The PDK used here is ASAP7 with modified .lib files: the timing, capacitance and power values were changed, while the .lef, .gds and wire RC files are unchanged. All results below are for the modified .lib, and differ from what the original PDK gives.

[src/rtl/ides4_bitslip_align.sv]
// Word-alignment controller behind the IDES4 4:1 deserializer: bit-slips until q_in shows PATTERN, then locks.
// Optional `define IDES4_ALIGN_SLIPCNT_EN adds slip_count/rotation diagnostic outputs.
module ides4_bitslip_align #(
  parameter logic [3:0] PATTERN       = 4'b1100,
  parameter int         SETTLE_CYCLES = 4,
  parameter int         MATCH_COUNT   = 16,
  parameter int         MAX_SLIPS     = 8
) (
  input  logic       PCLK,
  input  logic       RESET,
  input  logic       start,
  input  logic [3:0] q_in,
  output logic       CALIB,
  output logic       locked,
  output logic       fail,
  output logic [3:0] dout,
  output logic       dout_valid
`ifdef IDES4_ALIGN_SLIPCNT_EN
  ,
  output logic [3:0] slip_count,
  output logic [1:0] rotation
`endif
);

  localparam int SW = $clog2(SETTLE_CYCLES + 1);
  localparam int MW = $clog2(MATCH_COUNT + 1);
  localparam int PW = $clog2(MAX_SLIPS + 1);

  typedef enum logic [2:0] {
    S_IDLE,
    S_SETTLE,
    S_CHECK,
    S_SLIP,
    S_LOCKED,
    S_FAIL
  } state_e;

  state_e        state_q, state_d;
  logic [SW-1:0] settle_q, settle_d;
  logic [MW-1:0] match_q, match_d;
  logic [PW-1:0] slip_q, slip_d;
  logic          calib_q, locked_q, fail_q, dout_valid_q;
  logic [3:0]    dout_q;

  always_comb begin
    // NOTE: every variable gets a default before any branch, so no path can infer a latch.
    state_d  = state_q;
    settle_d = settle_q;
    match_d  = match_q;
    slip_d   = slip_q;
    if (start) begin
      state_d  = S_SETTLE;
      settle_d = '0;
      match_d  = '0;
      slip_d   = '0;
    end else begin
      case (state_q)
        S_IDLE: ;
        S_SETTLE: begin
          // q_in is still flushing through the deserializer here and is ignored
          if (settle_q >= SW'(SETTLE_CYCLES - 1)) begin
            settle_d = '0;
            state_d  = S_CHECK;
          end else begin
            settle_d = settle_q + 1'b1;
          end
        end
        S_CHECK: begin
          if (q_in == PATTERN) begin
            if (match_q < MW'(MATCH_COUNT)) match_d = match_q + 1'b1;
            if (match_q >= MW'(MATCH_COUNT - 1)) state_d = S_LOCKED;
          end else begin
            match_d = '0;
            state_d = (slip_q < PW'(MAX_SLIPS)) ? S_SLIP : S_FAIL;
          end
        end
        S_SLIP: begin
          if (slip_q < PW'(MAX_SLIPS)) slip_d = slip_q + 1'b1;
          state_d = S_SETTLE;
        end
        S_LOCKED: ;
        S_FAIL: ;
        default: state_d = S_IDLE;
      endcase
    end
  end

  always_ff @(posedge PCLK) begin
    if (RESET) begin
      state_q      <= S_IDLE;
      settle_q     <= '0;
      match_q      <= '0;
      slip_q       <= '0;
      calib_q      <= 1'b0;
      locked_q     <= 1'b0;
      fail_q       <= 1'b0;
      dout_q       <= 4'b0000;
      dout_valid_q <= 1'b0;
    end else begin
      // NOTE: non-blocking assignments so every flop samples pre-edge values.
      state_q      <= state_d;
      settle_q     <= settle_d;
      match_q      <= match_d;
      slip_q       <= slip_d;
      // Outputs decode the next state, so each is high exactly while its state is current
      calib_q      <= (state_d == S_SLIP);
      locked_q     <= (state_d == S_LOCKED);
      fail_q       <= (state_d == S_FAIL);
      dout_q       <= q_in;
      dout_valid_q <= !start && (state_q == S_LOCKED);
    end
  end

  assign CALIB      = calib_q;
  assign locked     = locked_q;
  assign fail       = fail_q;
  assign dout       = dout_q;
  assign dout_valid = dout_valid_q;

`ifdef IDES4_ALIGN_SLIPCNT_EN
  logic [3:0] slip_ext_d;
  logic [1:0] rotation_q;

  assign slip_ext_d = 4'(slip_d);

  // Rotation follows the slip count during training and freezes once locked
  always_ff @(posedge PCLK) begin
    if (RESET) begin
      rotation_q <= 2'b00;
    end else if (start || state_q != S_LOCKED) begin
      rotation_q <= slip_ext_d[1:0];
    end
  end

  assign slip_count = 4'(slip_q);
  assign rotation   = rotation_q;
`endif

endmodule

[config.mk]
export PLATFORM = asap7
export DESIGN_NAME = ides4_bitslip_align
export DESIGN_NICKNAME = d
export VERILOG_FILES = /design/src/rtl/ides4_bitslip_align.sv
export SDC_FILE = /design/constraint.sdc
export NUM_CORES = 1
export LEC_CHECK = 0
export BC_NLDM_LIB_FILES = /design/modified/asap7sc7p5t_AO_RVT_FF_nldm_211120.lib /design/modified/asap7sc7p5t_INVBUF_RVT_FF_nldm_220122.lib /design/modified/asap7sc7p5t_OA_RVT_FF_nldm_211120.lib /design/modified/asap7sc7p5t_SIMPLE_RVT_FF_nldm_211120.lib /design/modified/asap7sc7p5t_SEQ_RVT_FF_nldm_220123.lib
export BUFFER_PORTS_ARGS = -buffer_cell BUFx2_ASAP7_75t_R
export CAP_MARGIN = 20
export CORE_ASPECT_RATIO = 1.5
export CORE_MARGIN = 1.2
export CORE_UTILIZATION = 55
export CORNER = BC
export CTS_CLUSTER_SIZE = 25
export DETAILED_ROUTE_END_ITERATION = 10
export PLACE_DENSITY_LB_ADDON = 0.25
export SLEW_MARGIN = 20
export SYNTH_ARGS = -nofsm -noshare
export SYNTH_HDL_FRONTEND = slang
export SYNTH_SLANG_ARGS = --single-unit
[constraint.sdc]
# times in ps, capacitances in fF
create_clock -name PCLK -period 340 [get_ports PCLK]
set_input_delay 17 -clock PCLK [delete_from_list [all_inputs] [get_ports PCLK]]
set_output_delay 17 -clock PCLK [all_outputs]
set_load 5 [all_outputs]
[asap7_excerpts/config.mk]
# Excerpt of asap7/config.mk
# A value set with ?= is a default, which the design's own settings replace.
export DONT_USE_CELLS          = *x1p*_ASAP7* *xp*_ASAP7*
export DONT_USE_CELLS          += SDF* ICG*
export IO_PLACER_H             ?= M4
export IO_PLACER_V             ?= M5
export PLACE_DENSITY ?= 0.60
export MIN_ROUTING_LAYER       ?= M2
export MIN_CLK_ROUTING_LAYER   ?= M4
export MAX_ROUTING_LAYER       ?= M7
[asap7_excerpts/tech.lef]
# Excerpt of asap7/lef/asap7_tech_1x_201209.lef
LAYER M1
  TYPE ROUTING ;
  DIRECTION VERTICAL ;
  PITCH 0.036 ;
  WIDTH 0.018 ;
END M1
LAYER M2
  TYPE ROUTING ;
  DIRECTION HORIZONTAL ;
  WIDTH 0.018 ;
  PITCH 0.045 0.036 ;
END M2
LAYER M3
  TYPE ROUTING ;
  DIRECTION VERTICAL ;
  PITCH 0.036 ;
  WIDTH 0.018 ;
END M3
LAYER M4
  TYPE ROUTING ;
  DIRECTION HORIZONTAL ;
  PITCH 0.048 ;
  WIDTH 0.024 ;
END M4
LAYER M5
  TYPE ROUTING ;
  DIRECTION VERTICAL ;
  PITCH 0.048 ;
  WIDTH 0.024 ;
END M5
LAYER M6
  TYPE ROUTING ;
  DIRECTION HORIZONTAL ;
  PITCH 0.064 ;
  WIDTH 0.032 ;
END M6
LAYER M7
  TYPE ROUTING ;
  DIRECTION VERTICAL ;
  PITCH 0.064 ;
  WIDTH 0.032 ;
  TYPE ROUTING ;
  DIRECTION VERTICAL ;
END M7
# Excerpt of asap7/lef/asap7sc7p5t_28_R_1x_220121a.lef
SITE asap7sc7p5t
  CLASS CORE ;
  SIZE 0.054 BY 0.270 ;
END asap7sc7p5t
[asap7_excerpts/setRC.tcl]
# Excerpt of asap7/setRC.tcl
# Resistance in kohm and capacitance in fF, per um of wire. Final timing uses extracted values instead.
set_layer_rc -layer M2 -resistance 4.62311E-02 -capacitance 1.84542E-01
set_layer_rc -layer M3 -resistance 3.63251E-02 -capacitance 1.53955E-01
set_layer_rc -layer M4 -resistance 2.03083E-02 -capacitance 1.89434E-01
set_layer_rc -layer M5 -resistance 1.93005E-02 -capacitance 1.71593E-01
set_layer_rc -layer M6 -resistance 1.18619E-02 -capacitance 1.76146E-01
set_layer_rc -layer M7 -resistance 1.25311E-02 -capacitance 1.47030E-01
set_wire_rc -signal -resistance 3.23151E-02 -capacitance 1.73323E-01
set_wire_rc -clock -resistance 5.13971E-02 -capacitance 1.44549E-01
[asap7_excerpts/modified/cells.lib]
/* modified .lib: these are not the original PDK's values */
/* Excerpt of the modified library that the flow read. It holds, for a selection of cell families,
   the type with the most instances after synthesis of run 1. It also covers part of the worst setup
   path after synthesis of run 1. Delay tables are given for some arcs of that path, cut to the rows
   and columns near its slews and loads. Where several tables fit an arc's edges, the slowest sets
   its delay; tables that set no delay on this path are left out. Further tables are examples, with
   their first few index points only. Units and nominal conditions, the same in each file, are given
   once. Other cells, attributes and tables are omitted. */
/* /design/modified/asap7sc7p5t_AO_RVT_FF_nldm_211120.lib (modified) */
library (asap7sc7p5t_AO_RVT_FF_nldm_211120) {
  delay_model : table_lookup;
  capacitive_load_unit (1,ff);
  leakage_power_unit : "1pW";
  time_unit : "1ps";
  voltage_unit : "1V";
  input_threshold_pct_fall : 50;
  input_threshold_pct_rise : 50;
  nom_voltage : 0.77;
  output_threshold_pct_fall : 50;
  output_threshold_pct_rise : 50;
  slew_lower_threshold_pct_fall : 10;
  slew_lower_threshold_pct_rise : 10;
  slew_upper_threshold_pct_fall : 90;
  slew_upper_threshold_pct_rise : 90;
  lu_table_template (delay_template_7x7_x1) {
    variable_1 : input_net_transition;
    variable_2 : total_output_net_capacitance;
  }
  cell (AO21x1_ASAP7_75t_R) {
    area : 0.08748;
    leakage_power () {
      value : 100.058;
    }
    pin (Y) {
      direction : output;
      function : "(A1 * A2) + (B)";
    }
    pin (A1) {
      direction : input;
      capacitance : 0.73781;
    }
    pin (A2) {
      direction : input;
      capacitance : 0.754666;
    }
    pin (B) {
      direction : input;
      capacitance : 0.755011;
    }
  }
  cell (AO221x1_ASAP7_75t_R) {
    area : 0.1458;
    pin (Y) {
      direction : output;
      function : "(A1 * A2) + (B1 * B2) + (C)";
      timing () {
        related_pin : "A2";
        timing_sense : positive_unate;
        timing_type : combinational;
        when : "(A1 * !B1 * !B2 * !C)";
        cell_rise (delay_template_7x7_x1) {
          index_1 ("20, 40");
          index_2 ("0.72, 1.44, 2.88");
          values ( \
            "33.4962, 37.2768, 43.7355", \
            "38.3952, 42.2417, 48.786" \
          );
        }
      }
    }
    pin (A1) {
      direction : input;
      capacitance : 0.624034;
    }
    pin (A2) {
      direction : input;
      capacitance : 0.583352;
    }
    pin (B1) {
      direction : input;
      capacitance : 0.678818;
    }
    pin (B2) {
      direction : input;
      capacitance : 0.639727;
    }
    pin (C) {
      direction : input;
      capacitance : 0.63595;
    }
  }
}
/* /design/modified/asap7sc7p5t_INVBUF_RVT_FF_nldm_220122.lib (modified) */
library (asap7sc7p5t_INVBUF_RVT_FF_nldm_211120) {
  lu_table_template (delay_template_7x7_x1) {
    variable_1 : input_net_transition;
    variable_2 : total_output_net_capacitance;
  }
  power_lut_template (power_template_7x7_x1) {
    variable_1 : input_transition_time;
    variable_2 : total_output_net_capacitance;
  }
  cell (BUFx2_ASAP7_75t_R) {
    area : 0.0729;
    leakage_power () {
      value : 100.895;
    }
    pin (Y) {
      direction : output;
      function : "A";
      timing () {
        related_pin : "A";
        timing_sense : positive_unate;
        timing_type : combinational;
        cell_rise (delay_template_7x7_x1) {
          index_1 ("5, 10");
          index_2 ("1.44, 2.88, 5.76");
          values ( \
            "14.6296, 17.2662, 21.9415", \
            "16.3875, 19.0174, 23.6955" \
          );
        }
      }
    }
    pin (A) {
      direction : input;
      capacitance : 0.628976;
    }
  }
  cell (INVx1_ASAP7_75t_R) {
    area : 0.04374;
    leakage_power () {
      value : 51.5336;
    }
    pin (Y) {
      direction : output;
      function : "!A";
      timing () {
        related_pin : "A";
        timing_sense : negative_unate;
        timing_type : combinational;
        cell_rise (delay_template_7x7_x1) {
          index_1 ("5, 10");
          index_2 ("0.72, 1.44, 2.88");
          values ( \
            "7.41321, 10.232, 15.7516", \
            "9.52282, 12.6323, 18.127" \
          );
        }
      }
      internal_power () {
        related_pin : "A";
        rise_power (power_template_7x7_x1) {
          index_1 ("5, 10");
          index_2 ("0.72, 1.44, 2.88");
          values ( \
            "0.265394, 0.273331, 0.279844", \
            "0.255529, 0.260306, 0.265141" \
          );
        }
      }
    }
    pin (A) {
      direction : input;
      capacitance : 0.724739;
    }
  }
}
/* /design/modified/asap7sc7p5t_OA_RVT_FF_nldm_211120.lib (modified) */
library (asap7sc7p5t_OA_RVT_FF_nldm_211120) {
  lu_table_template (delay_template_7x7_x1) {
    variable_1 : input_net_transition;
    variable_2 : total_output_net_capacitance;
  }
  cell (OA21x2_ASAP7_75t_R) {
    area : 0.10206;
    leakage_power () {
      value : 163.382;
    }
    pin (Y) {
      direction : output;
      function : "(A1 * B) + (A2 * B)";
      timing () {
        related_pin : "A1";
        timing_sense : positive_unate;
        timing_type : combinational;
        cell_rise (delay_template_7x7_x1) {
          index_1 ("5, 10, 20");
          index_2 ("1.44, 2.88, 5.76");
          values ( \
            "16.0957, 18.7, 23.1608", \
            "17.5997, 20.2046, 24.662", \
            "20.4832, 23.0613, 27.5096" \
          );
        }
      }
    }
    pin (A1) {
      direction : input;
      capacitance : 0.618357;
    }
    pin (A2) {
      direction : input;
      capacitance : 0.64849;
    }
    pin (B) {
      direction : input;
      capacitance : 0.636321;
    }
  }
}
/* /design/modified/asap7sc7p5t_SIMPLE_RVT_FF_nldm_211120.lib (modified) */
library (asap7sc7p5t_SIMPLE_RVT_FF_nldm_250407) {
  lu_table_template (delay_template_7x7) {
    variable_1 : input_net_transition;
    variable_2 : total_output_net_capacitance;
  }
  power_lut_template (power_template_7x7) {
    variable_1 : input_transition_time;
    variable_2 : total_output_net_capacitance;
  }
  cell (AND2x4_ASAP7_75t_R) {
    area : 0.1458;
    pin (Y) {
      direction : output;
      function : "(A * B)";
      timing () {
        related_pin : "A";
        timing_sense : positive_unate;
        timing_type : combinational;
        cell_rise (delay_template_7x7) {
          index_1 ("40, 80, 160");
          index_2 ("2.88, 5.76");
          values ( \
            "23.501, 26.6274", \
            "27.4612, 30.6737", \
            "31.9691, 35.3917" \
          );
        }
      }
    }
    pin (A) {
      direction : input;
      capacitance : 1.1847;
    }
    pin (B) {
      direction : input;
      capacitance : 1.14166;
    }
  }
  cell (AND3x1_ASAP7_75t_R) {
    area : 0.08748;
    cell_leakage_power : 62.5478;
    leakage_power () {
      value : 62.5478;
    }
    pin (Y) {
      direction : output;
      function : "(A * B * C)";
      internal_power () {
        related_pin : "C";
        rise_power (power_template_7x7) {
          index_1 ("5, 10");
          index_2 ("0.72, 1.44");
          values ( \
            "0.401959, 0.412874", \
            "0.390106, 0.400904" \
          );
        }
      }
    }
    pin (A) {
      direction : input;
      capacitance : 0.685988;
    }
    pin (B) {
      direction : input;
      capacitance : 0.643069;
    }
    pin (C) {
      direction : input;
      capacitance : 0.677688;
    }
  }
  cell (AND3x2_ASAP7_75t_R) {
    area : 0.10206;
    pin (Y) {
      direction : output;
      function : "(A * B * C)";
      timing () {
        related_pin : "C";
        timing_sense : positive_unate;
        timing_type : combinational;
        cell_rise (delay_template_7x7) {
          index_1 ("10, 20");
          index_2 ("1.44, 2.88");
          values ( \
            "26.2989, 29.8704", \
            "27.8576, 31.4309" \
          );
        }
      }
    }
    pin (A) {
      direction : input;
      capacitance : 0.686832;
    }
    pin (B) {
      direction : input;
      capacitance : 0.642952;
    }
    pin (C) {
      direction : input;
      capacitance : 0.677794;
    }
  }
  cell (AND4x1_ASAP7_75t_R) {
    area : 0.10206;
    pin (Y) {
      direction : output;
      function : "(A * B * C * D)";
      timing () {
        related_pin : "D";
        timing_sense : positive_unate;
        timing_type : combinational;
        cell_rise (delay_template_7x7) {
          index_1 ("10, 20");
          index_2 ("1.44, 2.88");
          values ( \
            "30.5268, 36.4268", \
            "31.7953, 37.6907" \
          );
        }
      }
    }
    pin (A) {
      direction : input;
      capacitance : 0.69047;
    }
    pin (B) {
      direction : input;
      capacitance : 0.644552;
    }
    pin (C) {
      direction : input;
      capacitance : 0.642717;
    }
    pin (D) {
      direction : input;
      capacitance : 0.661559;
    }
  }
  cell (NAND2x1_ASAP7_75t_R) {
    area : 0.08748;
    cell_leakage_power : 80.3251;
    leakage_power () {
      value : 80.3251;
    }
    pin (Y) {
      direction : output;
      function : "(!A) + (!B)";
      timing () {
        related_pin : "A";
        timing_sense : negative_unate;
        timing_type : combinational;
        cell_rise (delay_template_7x7) {
          index_1 ("5, 10");
          index_2 ("0.72, 1.44, 2.88");
          values ( \
            "12.2528, 15.4164, 21.5659", \
            "14.8425, 18.025, 24.2163" \
          );
        }
      }
    }
    pin (A) {
      direction : input;
      capacitance : 1.03582;
    }
    pin (B) {
      direction : input;
      capacitance : 1.03733;
    }
  }
  cell (NOR2x1_ASAP7_75t_R) {
    area : 0.08748;
    cell_leakage_power : 60.5522;
    leakage_power () {
      value : 60.5522;
    }
    pin (Y) {
      direction : output;
      function : "(!A * !B)";
      timing () {
        related_pin : "A";
        timing_sense : negative_unate;
        timing_type : combinational;
        cell_rise (delay_template_7x7) {
          index_1 ("5, 10, 20");
          index_2 ("0.72, 1.44");
          values ( \
            "6.17799, 7.89804", \
            "7.28769, 9.06264", \
            "8.71734, 10.8336" \
          );
        }
      }
    }
    pin (A) {
      direction : input;
      capacitance : 1.57969;
    }
    pin (B) {
      direction : input;
      capacitance : 1.60108;
    }
  }
  cell (OR3x1_ASAP7_75t_R) {
    area : 0.08748;
    cell_leakage_power : 54.605;
    leakage_power () {
      value : 54.605;
    }
    pin (Y) {
      direction : output;
      function : "(A) + (B) + (C)";
      timing () {
        related_pin : "A";
        timing_sense : positive_unate;
        timing_type : combinational;
        cell_rise (delay_template_7x7) {
          index_1 ("5, 10");
          index_2 ("0.72, 1.44, 2.88");
          values ( \
            "8.58756, 10.3768, 13.7306", \
            "9.79729, 11.5888, 14.949" \
          );
        }
      }
    }
    pin (A) {
      direction : input;
      capacitance : 0.705991;
    }
    pin (B) {
      direction : input;
      capacitance : 0.662242;
    }
    pin (C) {
      direction : input;
      capacitance : 0.697969;
    }
  }
  cell (XNOR2x2_ASAP7_75t_R) {
    area : 0.16038;
    cell_leakage_power : 174.432;
    leakage_power () {
      value : 174.432;
    }
    pin (Y) {
      direction : output;
      function : "(A * B) + (!A * !B)";
      timing () {
        related_pin : "A";
        timing_sense : non_unate;
        timing_type : combinational;
        cell_rise (delay_template_7x7) {
          index_1 ("5, 10");
          index_2 ("1.44, 2.88, 5.76");
          values ( \
            "23.0162, 25.533, 30.0516", \
            "24.2987, 26.8215, 31.3355" \
          );
        }
      }
    }
    pin (A) {
      direction : input;
      capacitance : 1.13635;
    }
    pin (B) {
      direction : input;
      capacitance : 1.06506;
    }
  }
}
/* /design/modified/asap7sc7p5t_SEQ_RVT_FF_nldm_220123.lib (modified) */
library (asap7sc7p5t_SEQ_RVT_FF_nldm_220123) {
  lu_table_template (delay_template_7x7) {
    variable_1 : input_net_transition;
    variable_2 : total_output_net_capacitance;
  }
  power_lut_template (passive_power_template_7x1) {
    variable_1 : input_transition_time;
  }
  cell (DFFHQNx1_ASAP7_75t_R) {
    area : 0.2916;
    leakage_power () {
      value : 114.53;
    }
    pin (QN) {
      direction : output;
      function : "IQN";
      timing () {
        related_pin : "CLK";
        timing_sense : non_unate;
        timing_type : rising_edge;
        cell_rise (delay_template_7x7) {
          index_1 ("5, 10, 20");
          index_2 ("2.88, 5.76");
          values ( \
            "49.7635, 60.4299", \
            "51.5645, 62.2549", \
            "54.6047, 65.2729" \
          );
        }
      }
    }
    pin (CLK) {
      direction : input;
      capacitance : 0.51679;
      internal_power () {
        when : "(!D * !QN)";
        fall_power (passive_power_template_7x1) {
          index_1 ("5, 10, 20");
          values ( \
            "0.729938, 0.724046, 0.718802" \
          );
        }
      }
    }
    pin (D) {
      direction : input;
      capacitance : 0.615136;
    }
    ff (IQN,IQNN) {
      clocked_on : "CLK";
      next_state : "!D";
    }
  }
}
Results with the modified .lib:
## Word-level counts from Yosys, hierarchy flattened

Cells that the tools add are included.

- Word-level logic and storage cells: 42
- Output and inout port bits: 8
- Bits of input ports: 7
- Register bits after elaboration: 23

- Mux-type cells: 9
- Add/sub/neg operators: 3
- Order comparisons: 4
- Equal/unequal tests: 10
- Reductions and logical operators: 7

Operators with widths:

| operator | count |
|---|---|
| $mux 3 | 6 |
| $eq 3x3->1 const B | 4 |
| $pmux 3 s4 | 1 |
| $mux 5 | 2 |
| $eq 3x2->1 const B | 3 |
| $add 5x1->5 const B | 1 |
| $ge 5x4->1 const B | 1 |
| $lt 5x5->1 const B | 1 |
| $add 4x1->4 const B | 1 |
| $eq 4x4->1 const B | 1 |
| $lt 4x4->1 const B | 1 |
| $reduce_and 2->1 | 2 |
| $add 3x1->3 const B | 1 |
| $eq 3x1->1 const B | 1 |
| $ge 3x2->1 const B | 1 |
| $logic_not 3->1 | 1 |
| $reduce_or 3->1 | 1 |
| $ne 2x1->1 const B | 1 |
| $reduce_or 2->1 | 1 |
| $logic_and 1x1->1 | 1 |
| $logic_not 1->1 | 1 |

## Longest topological paths before layout

Gate-level depths: netlist of run 1.

- Depth after elaboration: 6
- Depth in mapped cells: 5
- Depth with buffers taken out: 4

## Least setup slack after synthesis of run 1

OpenSTA, ideal clock, no wires.

- Path kind: register to register
- Start: register state_q[2]
- End: register calib_q, in the netlist CALIB
- Arrival time: 178.5 ps
- Path buffers: 0
- Library setup time: 18.0 ps
- Cell stages (with the launch flop): 5
- Setup slack: 143.5 ps
- Clock period less this slack: 196.5 ps
- Path through: DFFHQNx1 AND2x4 AND4x1 AO221x1 AND3x2

- Word-level cells in the longest chain between the ends: 5
- Elaborated cells between the ends (all ways): 13
- Classes of those cells: eq/ne (6); mux (5); reduce/logical (2)

RTL lines:

| item | RTL line | RTL |
|---|---|---|
| start: declaration | 38 | `state_e state_q, state_d;` |
| start signal: assignment | 101 | `state_q <= state_d;` |
| $eq 3x3->1, or another cell as far along | 57 | `case (state_q)` |
| $reduce_or 3->1 (no line) / $mux 3 (equally long branches) | n/a |  |
| $pmux 3 s4 (*) | 57 |  |
| $mux 3 (*) | 51 | `if (start) begin` |
| $eq 3x2->1 (*) | 106 | `calib_q <= (state_d == S_SLIP);` |
| end signal: assignment | 106 |  |
| end: declaration | 42 | `logic calib_q, locked_q, fail_q, dout_valid_q;` |

Mark *: on every way between the ends. The rest lies on a longest branch, timed or not.
A chain may end at the register's enable or synchronous reset.

## Worst setup path in the final report of run 1

- Start: register state_q[1]
- End: register calib_q, in the netlist CALIB

Same word-level chain as after synthesis.

## The excerpt's cells in the synthesized netlist of run 1

Instances and area:

| cell type | count | total area (µm²) |
|---|---|---|
| DFFHQNx1 | 22 | 6.415 |
| INVx1 | 14 | 0.612 |
| AND3x1 | 10 | 0.875 |
| NAND2x1 | 6 | 0.525 |
| AND4x1 | 5 | 0.510 |
| NOR2x1 | 5 | 0.437 |
| OR3x1 | 5 | 0.437 |
| AO21x1 | 4 | 0.350 |
| AND2x4 | 3 | 0.437 |
| OA21x2 | 3 | 0.306 |
| AO221x1 | 2 | 0.292 |
| BUFx2 | 2 | 0.146 |
| XNOR2x2 | 1 | 0.160 |
| AND3x2 | 1 | 0.102 |
| other types (18) | 33 | 3.776 |
| total | 116 | 15.382 |

## Worst setup path after synthesis of run 1, arc by arc

OpenSTA, ideal clock, no wires.

- Path kind: register to register
- Launch clock arrival: 0.0 ps

Arc by arc:

| cell type | timing arc | transitions | input transition (ps) | fanout | load (fF) | cell delay (ps) |
|---|---|---|---|---|---|---|
| DFFHQNx1 | CLK->QN | rise->rise | 0.0 | 6 | 5.45 | 57.5 |
| AND2x4 | A->Y | rise->rise | 47.1 | 5 | 4.16 | 25.6 |
| AND4x1 | D->Y | rise->rise | 13.3 | 3 | 1.92 | 32.9 |
| AO221x1 | A2->Y | rise->rise | 21.4 | 2 | 1.28 | 36.8 |
| AND3x2 | C->Y | rise->rise | 19.4 | 1 | 0.62 | 25.7 |

- Arrival time: 178.5 ps
- Required time: 322.0 ps
- Setup slack: 143.5 ps

Results with the modified .lib:
==> impl_summary.log, run 1 <==
INFO  metric outcome = finished clean
INFO  metric clkSlewWorstSetupHoldPaths = just under 30 ps
INFO  metric tcrit_tclk_final = between 60% and 70%
INFO  metric die_area = between 50 and 60 um2
INFO  metric worst_slew_margin_rel = 73.8%
INFO  metric postLayoutCoreUtil = approximately two thirds
INFO  metric route.detailed.drc = 0
INFO  metric reg2reg_setup_slack = about 120 ps
INFO  metric drv.max_cap_violation_count = 0
INFO  metric accumulated_negative_setup_slack = 0 ps
INFO  metric place.gp.congestion = 0.453
INFO  metric min_period = 217 ps
INFO  metric routed_wl = 264 um
INFO  metric syn_area_per_cell = 0.133 um2
INFO  metric critical_path.endpoint_type = flip-flop
INFO  metric p_sw = 0.0411 mW
INFO  metric tritoncts = built
INFO  metric cts.root.buffer_cell = BUFx2_ASAP7_75t_R
INFO  metric synthesis.area = 15.4 um2
INFO  metric synth_warnings = 1
INFO  metric globalRouteTotalUtil = 5.85%
INFO  metric setup_viol = 0
INFO  metric timing.setup.critical_path_class = reg -> reg
INFO  metric vias = ~1100
INFO  metric maxClockFrequency = 4.62 GHz
INFO  metric syn_to_final_growth = 17.8%
INFO  metric worst_max_slew_pin_slew = approximately 84 ps
INFO  metric cts-hold-fix-buffers = 5
INFO  metric final.setup_skew = roughly 3.3 ps
INFO  metric drt.antenna.violating_nets = 0
INFO  metric drive_gt1_share = 34.1%
INFO  metric cts_inserted_buffers = 3
INFO  metric m2_length = 83 um
INFO  metric holdPathStages = 3
INFO  metric timing.critical_path.required = 373 ps
INFO  metric most-common-layout-cells = DFFHQNx1_ASAP7_75t_R, BUFx2_ASAP7_75t_R, INVx1_ASAP7_75t_R
INFO  metric synth.net_count = between 100 and 150
INFO  metric m4_wirelength = 20 um
INFO  metric route.detailed.wl_per_inst = between 1 and 1.5 um
INFO  metric post-dp-hpwl = around 220 um
INFO  metric global_route_wire_length_before_repair = 438 um
INFO  metric nets = 143
INFO  metric placed_cell_area = 17.4 um2
INFO  metric synth_sequential_area_ratio = 41.7%
INFO  metric finalHoldViolCount = 0
INFO  metric grt_overflow = 0
INFO  metric swShare = between 20% and 30%
INFO  metric htree_num_levels = 1
INFO  metric firstDrtPassIters = 3
INFO  metric port-buffer-count = 14
INFO  metric ir_drop = approximately 4500 uV
INFO  metric worst-r2r-cell-count = 4
INFO  metric timing.final.max_slew_violations = 0
INFO  metric postLayoutCellArea = around 18 um2
INFO  metric grt_setup_unrepaired = false
INFO  metric synthesized_instance_count = 116
INFO  metric worstPathMaxFanout = 9
INFO  metric floorplan.die.height = slightly below 9 um
INFO  metric flip_flop_and_latch_count_after_synthesis = 22
INFO  metric postCtsResizedCells = 0
INFO  metric power.share.combinational = 10.9%
INFO  metric postCtsSetupBuffers = 0
INFO  metric number_of_global_route_vias_before_repair = 1048
INFO  metric clk_latency = 40 ps
INFO  metric drt-vias-per-instance = around 5.9
INFO  metric grt_max_degree = 13
INFO  metric min-delay-path-class = in -> reg
INFO  metric core_region_area = 26.5 um2
INFO  metric count_of_distinct_cell_types_in_the_synthesized_netlist = 32
INFO  metric power_density_normalized_to_cell_area = 10100 nW/um2
INFO  metric clock_sink_count = 22
INFO  metric critPathLaunchType = flip-flop
INFO  metric floorplan.die.width = 6.72 um
INFO  metric internal = 0.142 mW
INFO  metric worstPathArrival = 250 ps
INFO  metric route.m3.wl = about 150 um
INFO  metric antenna_cells = 0
INFO  metric pin_count = 15
INFO  metric drt_iter0_drc = 65
INFO  metric row_count = 23
INFO  metric total_leakage_power = roughly 10 nW
INFO  metric clk_path_buf_depth = 2
INFO  metric start_util = a little under 60%
INFO  metric seq_power_share = 54.4%
INFO  metric power.share.clock = 34.7%
synthesized netlist by cell type (all sizes together):
cell type,count,area (um2)
NOR2,6,0.583
AO221,2,0.292
NOR3,1,0.160
OAI21,2,0.233
OR2,1,0.0875
OR3,5,0.437
AOI221,1,0.204
OA21,3,0.306
DFFHQN,22,6.42
NAND3,2,0.321
NAND2,6,0.525
AOI21,3,0.350
AO21,4,0.350
AND2,12,1.22
AND3,11,0.977
AND4,5,0.510
OAI22,1,0.146
BUF,4,0.379
AO22,1,0.131
XOR2,1,0.160
INV,16,0.773
OR4,3,0.306
OR5,2,0.233
OA211,1,0.117
XNOR2,1,0.160
layer usage:
metal  part of all wire [%]  vias to the layer above  global-route usage, %
M7                        0                        -                      0
M6                        0                        0                      0
M5                      3.4                        0                   2.07
M4                      7.6                       13                   1.98
M3                       57                       50                   14.0
M2                       31                      566                   9.87
M1                        -                      433                      -
worst paths after layout:
kind	startpoint	end
max	state_q[1]	CALIB
min	RESET	settle_q[1]
max reg2reg	state_q[1]	CALIB
min reg2reg	slip_q[3]	slip_q[3]
final cells by class:
class,count,area (um2)
Fill cell,145,8.37
Multi-Input combinational cell,74,7.81
Sequential cell,22,6.42
Timing Repair Buffer,19,1.39
Tap cell,46,1.34
Inverter,16,0.773
Clock buffer,4,0.394
registers in the layout (all words and copies together), names as in the netlist:
| register | flops |
|---|---|
| dout | 4 |
| slip_q | 4 |
| fail | 1 |
| CALIB | 1 |
| settle_q | 2 |
| state_q | 3 |
| dout_valid | 1 |
| locked | 1 |
| match_q | 5 |
worst max-delay path: stages, from the launching register on:
cell,delay (ps)
DFFHQNx1_ASAP7_75t_R,80
INVx5_ASAP7_75t_R,26
AND4x1_ASAP7_75t_R,37
AO221x1_ASAP7_75t_R,39
AND3x2_ASAP7_75t_R,26
power by group through the flow:
stage / logic, mW / registers (mW) / clock network (mW)
final: 0.0199 / 0.0996 / 0.0634
after CTS: 0.0199 / 0.0996 / 0.0642
after global routing: 0.0207 / 0.0997 / 0.0662
after floorplan: 0.0146 / 0.103 / 0
after detailed placement: 0.0183 / 0.103 / 0
after global placement: 0.0181 / 0.103 / 0
kinds of logic (layout without fill, tap and decap cells):
logic type	after synthesis	after routing	share of synthesized area [%]
XOR/XNOR	2	2	2.09
AND/OR/NAND/NOR	54	54	34.9
flip-flops	22	22	41.7
buffers and inverters	20	39	7.49
AO/OA/AOI/OAI	18	18	13.8
stage by stage:
stage / worst slack [ps] / hold slack (ps) / total power, mW / cells
2_1_floorplan: 143 / 21.2 / 0.117 / 116
3_3_place_gp: 126 / 37.0 / 0.121 / 172
3_5_place_dp: 123 / 38.1 / 0.122 / 172
4_1_cts: 125 / 1.35 / 0.184 / 181
5_1_grt: 118 / 2.56 / 0.187 / 181
6_report: 123 / 2.44 / 0.183 / 181
Power figures use the tool's default switching activity.
==> run 2: changes to the inputs <==
clock period = 210 ps   (was 340 ps; I/O delays follow)
Results with the modified .lib:
==> run 2 against run 1 <==
Against the previous run:
- routed wire length is 1.9% higher
- clock skew hardly changed
- die area stayed put
- total power is 46% higher
- cell count is 3.9% higher
- critical path type unchanged
==> impl_summary.log, run 2 (synthesized netlist as in run 1, its figures left out) <==
INFO  metric outcome = finished clean
INFO  metric grt_overflow = 0 (unchanged)
INFO  metric timing.final.max_slew_violations = 0 (unchanged)
INFO  metric clkSlewWorstSetupHoldPaths = 28 ps (-2 ps)
INFO  metric fin_total_pwr = 0.267 mW (+46%)
INFO  metric hold_start = q_in[1]
INFO  metric start_util = 58.1% (unchanged)
INFO  metric reg2reg_setup_slack = 22 ps (-102 ps)
INFO  metric m4_wirelength = 14 um (-30%)
INFO  metric post-dp-hpwl = 216 um (about the same)
INFO  metric pin_count = 15 (unchanged)
INFO  metric clk_latency = 40 ps (about the same)
INFO  metric r2r_end = CALIB
INFO  metric route.detailed.drc = 0 (unchanged)
INFO  metric cp-startpoint = state_q[1]
INFO  metric route.detailed.wl_per_inst = 1.43 um (-1.9%)
INFO  metric timing.critical_path.required = 243 ps (-130 ps)
INFO  metric htree_num_levels = 1 (unchanged)
INFO  metric final.setup_skew = 3.24 ps (-0.0147 ps)
INFO  metric m2_length = 83 um (unchanged)
INFO  metric drive_gt1_share = 37.3% (+3.2 points)
INFO  metric finalHoldViolCount = 0 (unchanged)
INFO  metric nets = 151 (+5.6%)
INFO  metric firstDrtPassIters = 2 (-1)
INFO  metric place.gp.congestion = 0.467 (+3.0%)
INFO  metric holdPathStages = 3 (unchanged)
INFO  metric globalRouteTotalUtil = 6.17% (+0.32 points)
INFO  metric floorplan.die.width = 6.72 um (unchanged)
INFO  metric floorplan.die.height = 8.88 um (unchanged)
INFO  metric tritoncts = built
INFO  metric worstPathArrival = 221 ps (-28 ps)
INFO  metric global_route_wire_length_before_repair = 451 um (+3.0%)
INFO  metric worstPathMaxFanout = 7 (-2)
INFO  metric worst-r2r-cell-count = 4 (unchanged)
INFO  metric critPathLaunchType = flip-flop
INFO  metric whs = 3.02 ps (+0.580 ps)
INFO  metric total_leakage_power = 11.2 nW (+7.0%)
INFO  metric clk_path_buf_depth = 2 (unchanged)
INFO  metric largest-register = match_q
INFO  metric drt_iter0_drc = 15 (-77%)
INFO  metric tcrit_tclk_final = 89.7% (+26 points)
INFO  metric worst_max_slew_pin_slew = 64.0 ps (-20.0 ps)
INFO  metric fillers = 150 (+3.4%)
INFO  metric drt.antenna.violating_nets = 0 (unchanged)
INFO  metric routed_wl = 269 um (+1.9%)
INFO  metric cts_inserted_buffers = 3 (unchanged)
INFO  metric min_period = 188 ps (-28.2 ps)
INFO  metric grt_max_degree = 12 (-1)
INFO  metric port-buffer-count = 14 (unchanged)
INFO  metric drv.max_cap_violation_count = 0 (unchanged)
INFO  metric number_of_global_route_vias_before_repair = 1097 (+4.7%)
INFO  metric accumulated_negative_setup_slack = 0 ps (unchanged)
INFO  metric largest_register_ffs = 5 (unchanged)
INFO  metric maxClockFrequency = 5.31 GHz (+15%)
INFO  metric clock_sink_count = 22 (unchanged)
INFO  metric critical_path.endpoint_type = flip-flop
INFO  metric drt-vias-per-instance = 5.63 (-4.1%)
INFO  metric row_count = 23 (unchanged)
INFO  metric die_area = 59.6 um2 (unchanged)
INFO  metric timing.setup.critical_path_class = reg -> reg
INFO  metric core_region_area = 26.5 um2 (unchanged)
INFO  metric power_density_normalized_to_cell_area = 14400 nW/um2 (+42%)
INFO  metric setup_viol = 0 (unchanged)
INFO  metric grt_setup_unrepaired = false
INFO  metric worst_slew_margin_rel = 80.0% (+6.2 points)
INFO  metric final_common_cell = BUFx2_ASAP7_75t_R
INFO  metric postCtsResizedCells = 0 (unchanged)
INFO  metric postCtsSetupBuffers = 0 (unchanged)
INFO  metric antenna_cells = 0 (unchanged)
INFO  metric hold_path_end = dout[1]
INFO  metric min-delay-path-class = in -> reg
INFO  metric cts.root.buffer_cell = BUFx2_ASAP7_75t_R
INFO  metric most-common-layout-cells = BUFx2_ASAP7_75t_R, DFFHQNx1_ASAP7_75t_R, INVx1_ASAP7_75t_R
INFO  metric vias = 1058 (-0.38%)
INFO  metric critical_path.reg2reg.startpoint = state_q[1]
INFO  metric syn_to_final_growth = 20.9%
INFO  metric route.m3.wl = 159 um (+5.3%)
INFO  metric ir_drop = 6860 uV (+51%)
==> run 2: how the worst max path moves through the flow <==
stage,to,slack (ps),cells after the start
after global routing,CALIB,16,4
after CTS,slip_q[1],23,4
after global placement,CALIB,23,4
after detailed placement,CALIB,21,4
final,CALIB,22,4
after floorplan,CALIB,13,4
==> run 2: through the flow <==
stage	setup WS, ps	cells	cell area (um2)	util (%)
after global placement	22.6	177	17.8	67.2
after floorplan	13.5	116	15.4	-
after CTS	23.2	188	18.6	70.2
after detailed placement	21.1	177	17.8	67.2
after global routing	15.6	188	18.6	70.2
final	21.6	188	18.6	70.2
==> run 2: report_power, final <==
group,leakage [nW],internal [mW],switching [mW]
sequential,2.74,0.159,0.00140
clock,0.151,0.0262,0.0451
combinational,8.31,0.0178,0.0179
==> run 2: layer usage <==
metal | track usage, % | share of wire, % | vias to the layer above
M4 | 1.83 | 5.2 | 13
M2 | 10.1 | 31 | 553
M5 | 3.29 | 4.5 | 0
M7 | 0 | 0 | -
M3 | 14.4 | 59 | 44
M1 | - | - | 448
M6 | 0 | 0 | 0
==> run 2: critical path, stage by stage (launching register included) <==
cell	delay [ps]
DFFHQNx1_ASAP7_75t_R	60
INVx5_ASAP7_75t_R	20
AND4x1_ASAP7_75t_R	36
AO221x1_ASAP7_75t_R	39
AND3x2_ASAP7_75t_R	26
==> run 2: cell type report <==
type / count / area (um2) / area share (%)
Inverter: 16 / 0.773 / 4.15
Timing Repair Buffer: 27 / 2.04 / 11.0
Multi-Input combinational cell: 74 / 7.81 / 42.0
Clock buffer: 3 / 0.219 / 1.18
Sequential cell: 22 / 6.42 / 34.5
Tap cell: 46 / 1.34 / 7.21
==> run 2: repair_timing <==
action / 4_1_cts / 5_1_grt
hold buffers: 8 / 0
hold endpoints to repair: 7 / 0
endpoints found under the setup margin: 0 / 0
==> run 3: changes to the inputs <==
CELL_PAD_IN_SITES_DETAIL_PLACEMENT = 0   (was not set)
CELL_PAD_IN_SITES_GLOBAL_PLACEMENT = 1   (was not set)
CORE_UTILIZATION = 45   (was 55)
Results with the modified .lib:
==> run 3 against run 2 <==
Against the previous run:
- core utilization fell by 10 points
- flip-flop and latch count did not move
- sequential power barely moved
- worst hold slack got worse by 1.7 ps
- die area rose by 15%
- routed wire length rose by 1.5%
- non-clock buffer count rose by 3
- critical path type unchanged
==> impl_summary.log, run 3 (synthesized netlist as in run 1, its figures left out) <==
INFO  metric port-buffer-count = 14 (unchanged)
INFO  metric total_leakage_power = 11.4 nW (+2.0%)
INFO  metric cell_count_post_placement = 181 (+2.3%)
INFO  metric critical_path.reg2reg.startpoint = state_q[2]
INFO  metric timing.final.max_slew_violations = 0 (unchanged)
INFO  metric tritoncts = built
INFO  metric routed_wl = 273 um (+1.5%)
INFO  metric worstPathMaxFanout = 5 (-2)
INFO  metric tcrit_tclk_final = 93.0% (+3.3 points)
INFO  metric power_density_normalized_to_cell_area = 14800 nW/um2 (+2.8%)
INFO  metric clkSlewWorstSetupHoldPaths = 34 ps (+6 ps)
INFO  metric postLayoutCoreUtil = 60.0% (-10 points)
INFO  metric clk_latency = 43 ps (+2 ps)
INFO  metric worst_slew_margin_rel = 80.6% (+0.61 points)
INFO  metric min_period = 195 ps (+6.99 ps)
INFO  metric grt_setup_unrepaired = false
INFO  metric final.setup_skew = 4.30 ps (+1.07 ps)
INFO  metric final-seq-area = 6.42 um2 (unchanged)
INFO  metric grt_max_degree = 14 (+2)
INFO  metric accumulated_negative_setup_slack = 0 ps (unchanged)
INFO  metric vias = 1059 (+0.095%)
INFO  metric floorplan.die.width = 7.17 um (+6.8%)
INFO  metric setup_viol = 0 (unchanged)
INFO  metric postLayoutCellArea = 19.0 um2 (+2.2%)
INFO  metric drt-vias-per-instance = 5.40 (-4.0%)
INFO  metric start_util = 48.5% (-9.6 points)
INFO  metric post-dp-hpwl = 207 um (-4.0%)
INFO  metric core_region_area = 31.7 um2 (+20%)
INFO  metric cp-startpoint = state_q[2]
INFO  metric cts_inserted_buffers = 3 (unchanged)
INFO  metric timing.critical_path.required = 244 ps (+2 ps)
INFO  metric syn_to_final_growth = 23.6%
INFO  metric r2r_end = CALIB
INFO  metric place.gp.congestion = 0.468 (+0.36%)
INFO  metric antenna_cells = 0 (unchanged)
INFO  metric floorplan.die.height = 9.56 um (+7.7%)
INFO  metric firstDrtPassIters = 3 (+1)
INFO  metric nets = 154 (+2.0%)
INFO  metric globalRouteTotalUtil = 5.09% (-1.1 points)
INFO  metric clock_sink_count = 22 (unchanged)
INFO  metric drt.antenna.violating_nets = 0 (unchanged)
INFO  metric die_area = 68.6 um2 (+15%)
INFO  metric hold_start = q_in[0]
INFO  metric outcome = finished clean
INFO  metric number_of_global_route_vias_before_repair = 1044 (-4.8%)
INFO  metric worst-r2r-cell-count = 4 (unchanged)
INFO  metric worstPathArrival = 230 ps (+9 ps)
INFO  metric maxClockFrequency = 5.12 GHz (-3.6%)
INFO  metric htree_num_levels = 1 (unchanged)
INFO  metric drv.max_cap_violation_count = 0 (unchanged)
INFO  metric min-delay-path-class = in -> reg
INFO  metric stdcell_count = 196 (+4.3%)
INFO  metric critical_path.endpoint_type = flip-flop
INFO  metric reg2reg_setup_slack = 15 ps (-7 ps)
INFO  metric finalHoldViolCount = 0 (unchanged)
INFO  metric drive_gt1_share = 39.0% (+1.7 points)
INFO  metric final_common_cell = BUFx2_ASAP7_75t_R
INFO  metric ir_drop = 4100 uV (-40%)
INFO  metric grt_overflow = 0 (unchanged)
INFO  metric placed_cell_area = 17.9 um2 (+0.65%)
INFO  metric largest-register = match_q
INFO  metric multiInputGateArea = 7.81 um2 (unchanged)
INFO  metric critPathLaunchType = flip-flop
INFO  metric largest_register_ffs = 5 (unchanged)
INFO  metric drt_iter0_drc = 33 (+18)
INFO  metric postCtsSetupBuffers = 0 (unchanged)
INFO  metric global_route_wire_length_before_repair = 438 um (-2.9%)
INFO  metric cts.root.buffer_cell = BUFx2_ASAP7_75t_R
INFO  metric timing.setup.critical_path_class = reg -> reg
INFO  metric clk_path_buf_depth = 2 (unchanged)
INFO  metric route.detailed.drc = 0 (unchanged)
INFO  metric worst_max_slew_pin_slew = 62.0 ps (-1.94 ps)
INFO  metric most-common-layout-cells = BUFx2_ASAP7_75t_R, DFFHQNx1_ASAP7_75t_R, INVx1_ASAP7_75t_R
INFO  metric pin_count = 15 (unchanged)
INFO  metric critical_path.endpoint = CALIB
INFO  metric fillers = 190 (+27%)
INFO  metric route.detailed.wl_per_inst = 1.39 um (-2.7%)
INFO  metric row_count = 25 (+8.7%)
## run 3: changes by cell type in the layout (fill, tap and decap cells not counted)
cell,change
BUFx2_ASAP7_75t_R,+3
INVx3_ASAP7_75t_R,+1
## run 3: worst min-delay path by stage
stage	to	slack [ps]	depth (start not counted)
finish	dout[0]	1	3
global route	dout[0]	1	3
CTS	dout[1]	0.05	3
detailed placement	dout[3]	31	2
global placement	dout[3]	31	2
floorplan	dout[0]	15	1
## run 3: layout make-up
cell class	instances	share of cell area, %
Sequential cell	22	33.7
Clock buffer	3	1.15
Clock inverter	1	0.383
Tap cell	50	7.67
Timing Repair Buffer	30	11.9
Multi-Input combinational cell	74	41.1
Inverter	16	4.06
## run 3: power breakdown
group / internal (mW) / total [mW] / switching, mW
combinational: 0.0192 / 0.0376 / 0.0183
sequential: 0.159 / 0.160 / 0.00144
clock: 0.0310 / 0.0828 / 0.0518
## run 3: what timing repair did
action / CTS / global route
hold endpoints to repair: 7 / 1
endpoints found under the setup margin: 0 / 0
resized for setup: 0 / 0
hold buffers: 10 / 1
## run 3: layer usage
layer	track usage, %	routed length (um)	part of all wire [%]
M7	0	0	0
M6	0	0	0
M5	2.43	14	5.1
M4	1.30	10	3.7
M3	11.5	152	56
M2	9.29	96	35
## run 3: metrics by stage
stage	setup WS (ps)	power, mW	hold WS, ps
6_report	14.6	0.281	1.34
5_1_grt	10.8	0.288	1.25
4_1_cts	15.5	0.280	0.0483
3_5_place_dp	14.2	0.198	31.5
3_3_place_gp	16.4	0.198	31.0
2_1_floorplan	13.5	0.190	14.7
## run 3: worst max-delay path, cell delays in order (launching register included)
cell and delay, ps:
DFFHQNx1_ASAP7_75t_R 63, AND2x4_ASAP7_75t_R 25, AND4x1_ASAP7_75t_R 34, AO221x1_ASAP7_75t_R 39, AND3x2_ASAP7_75t_R 26
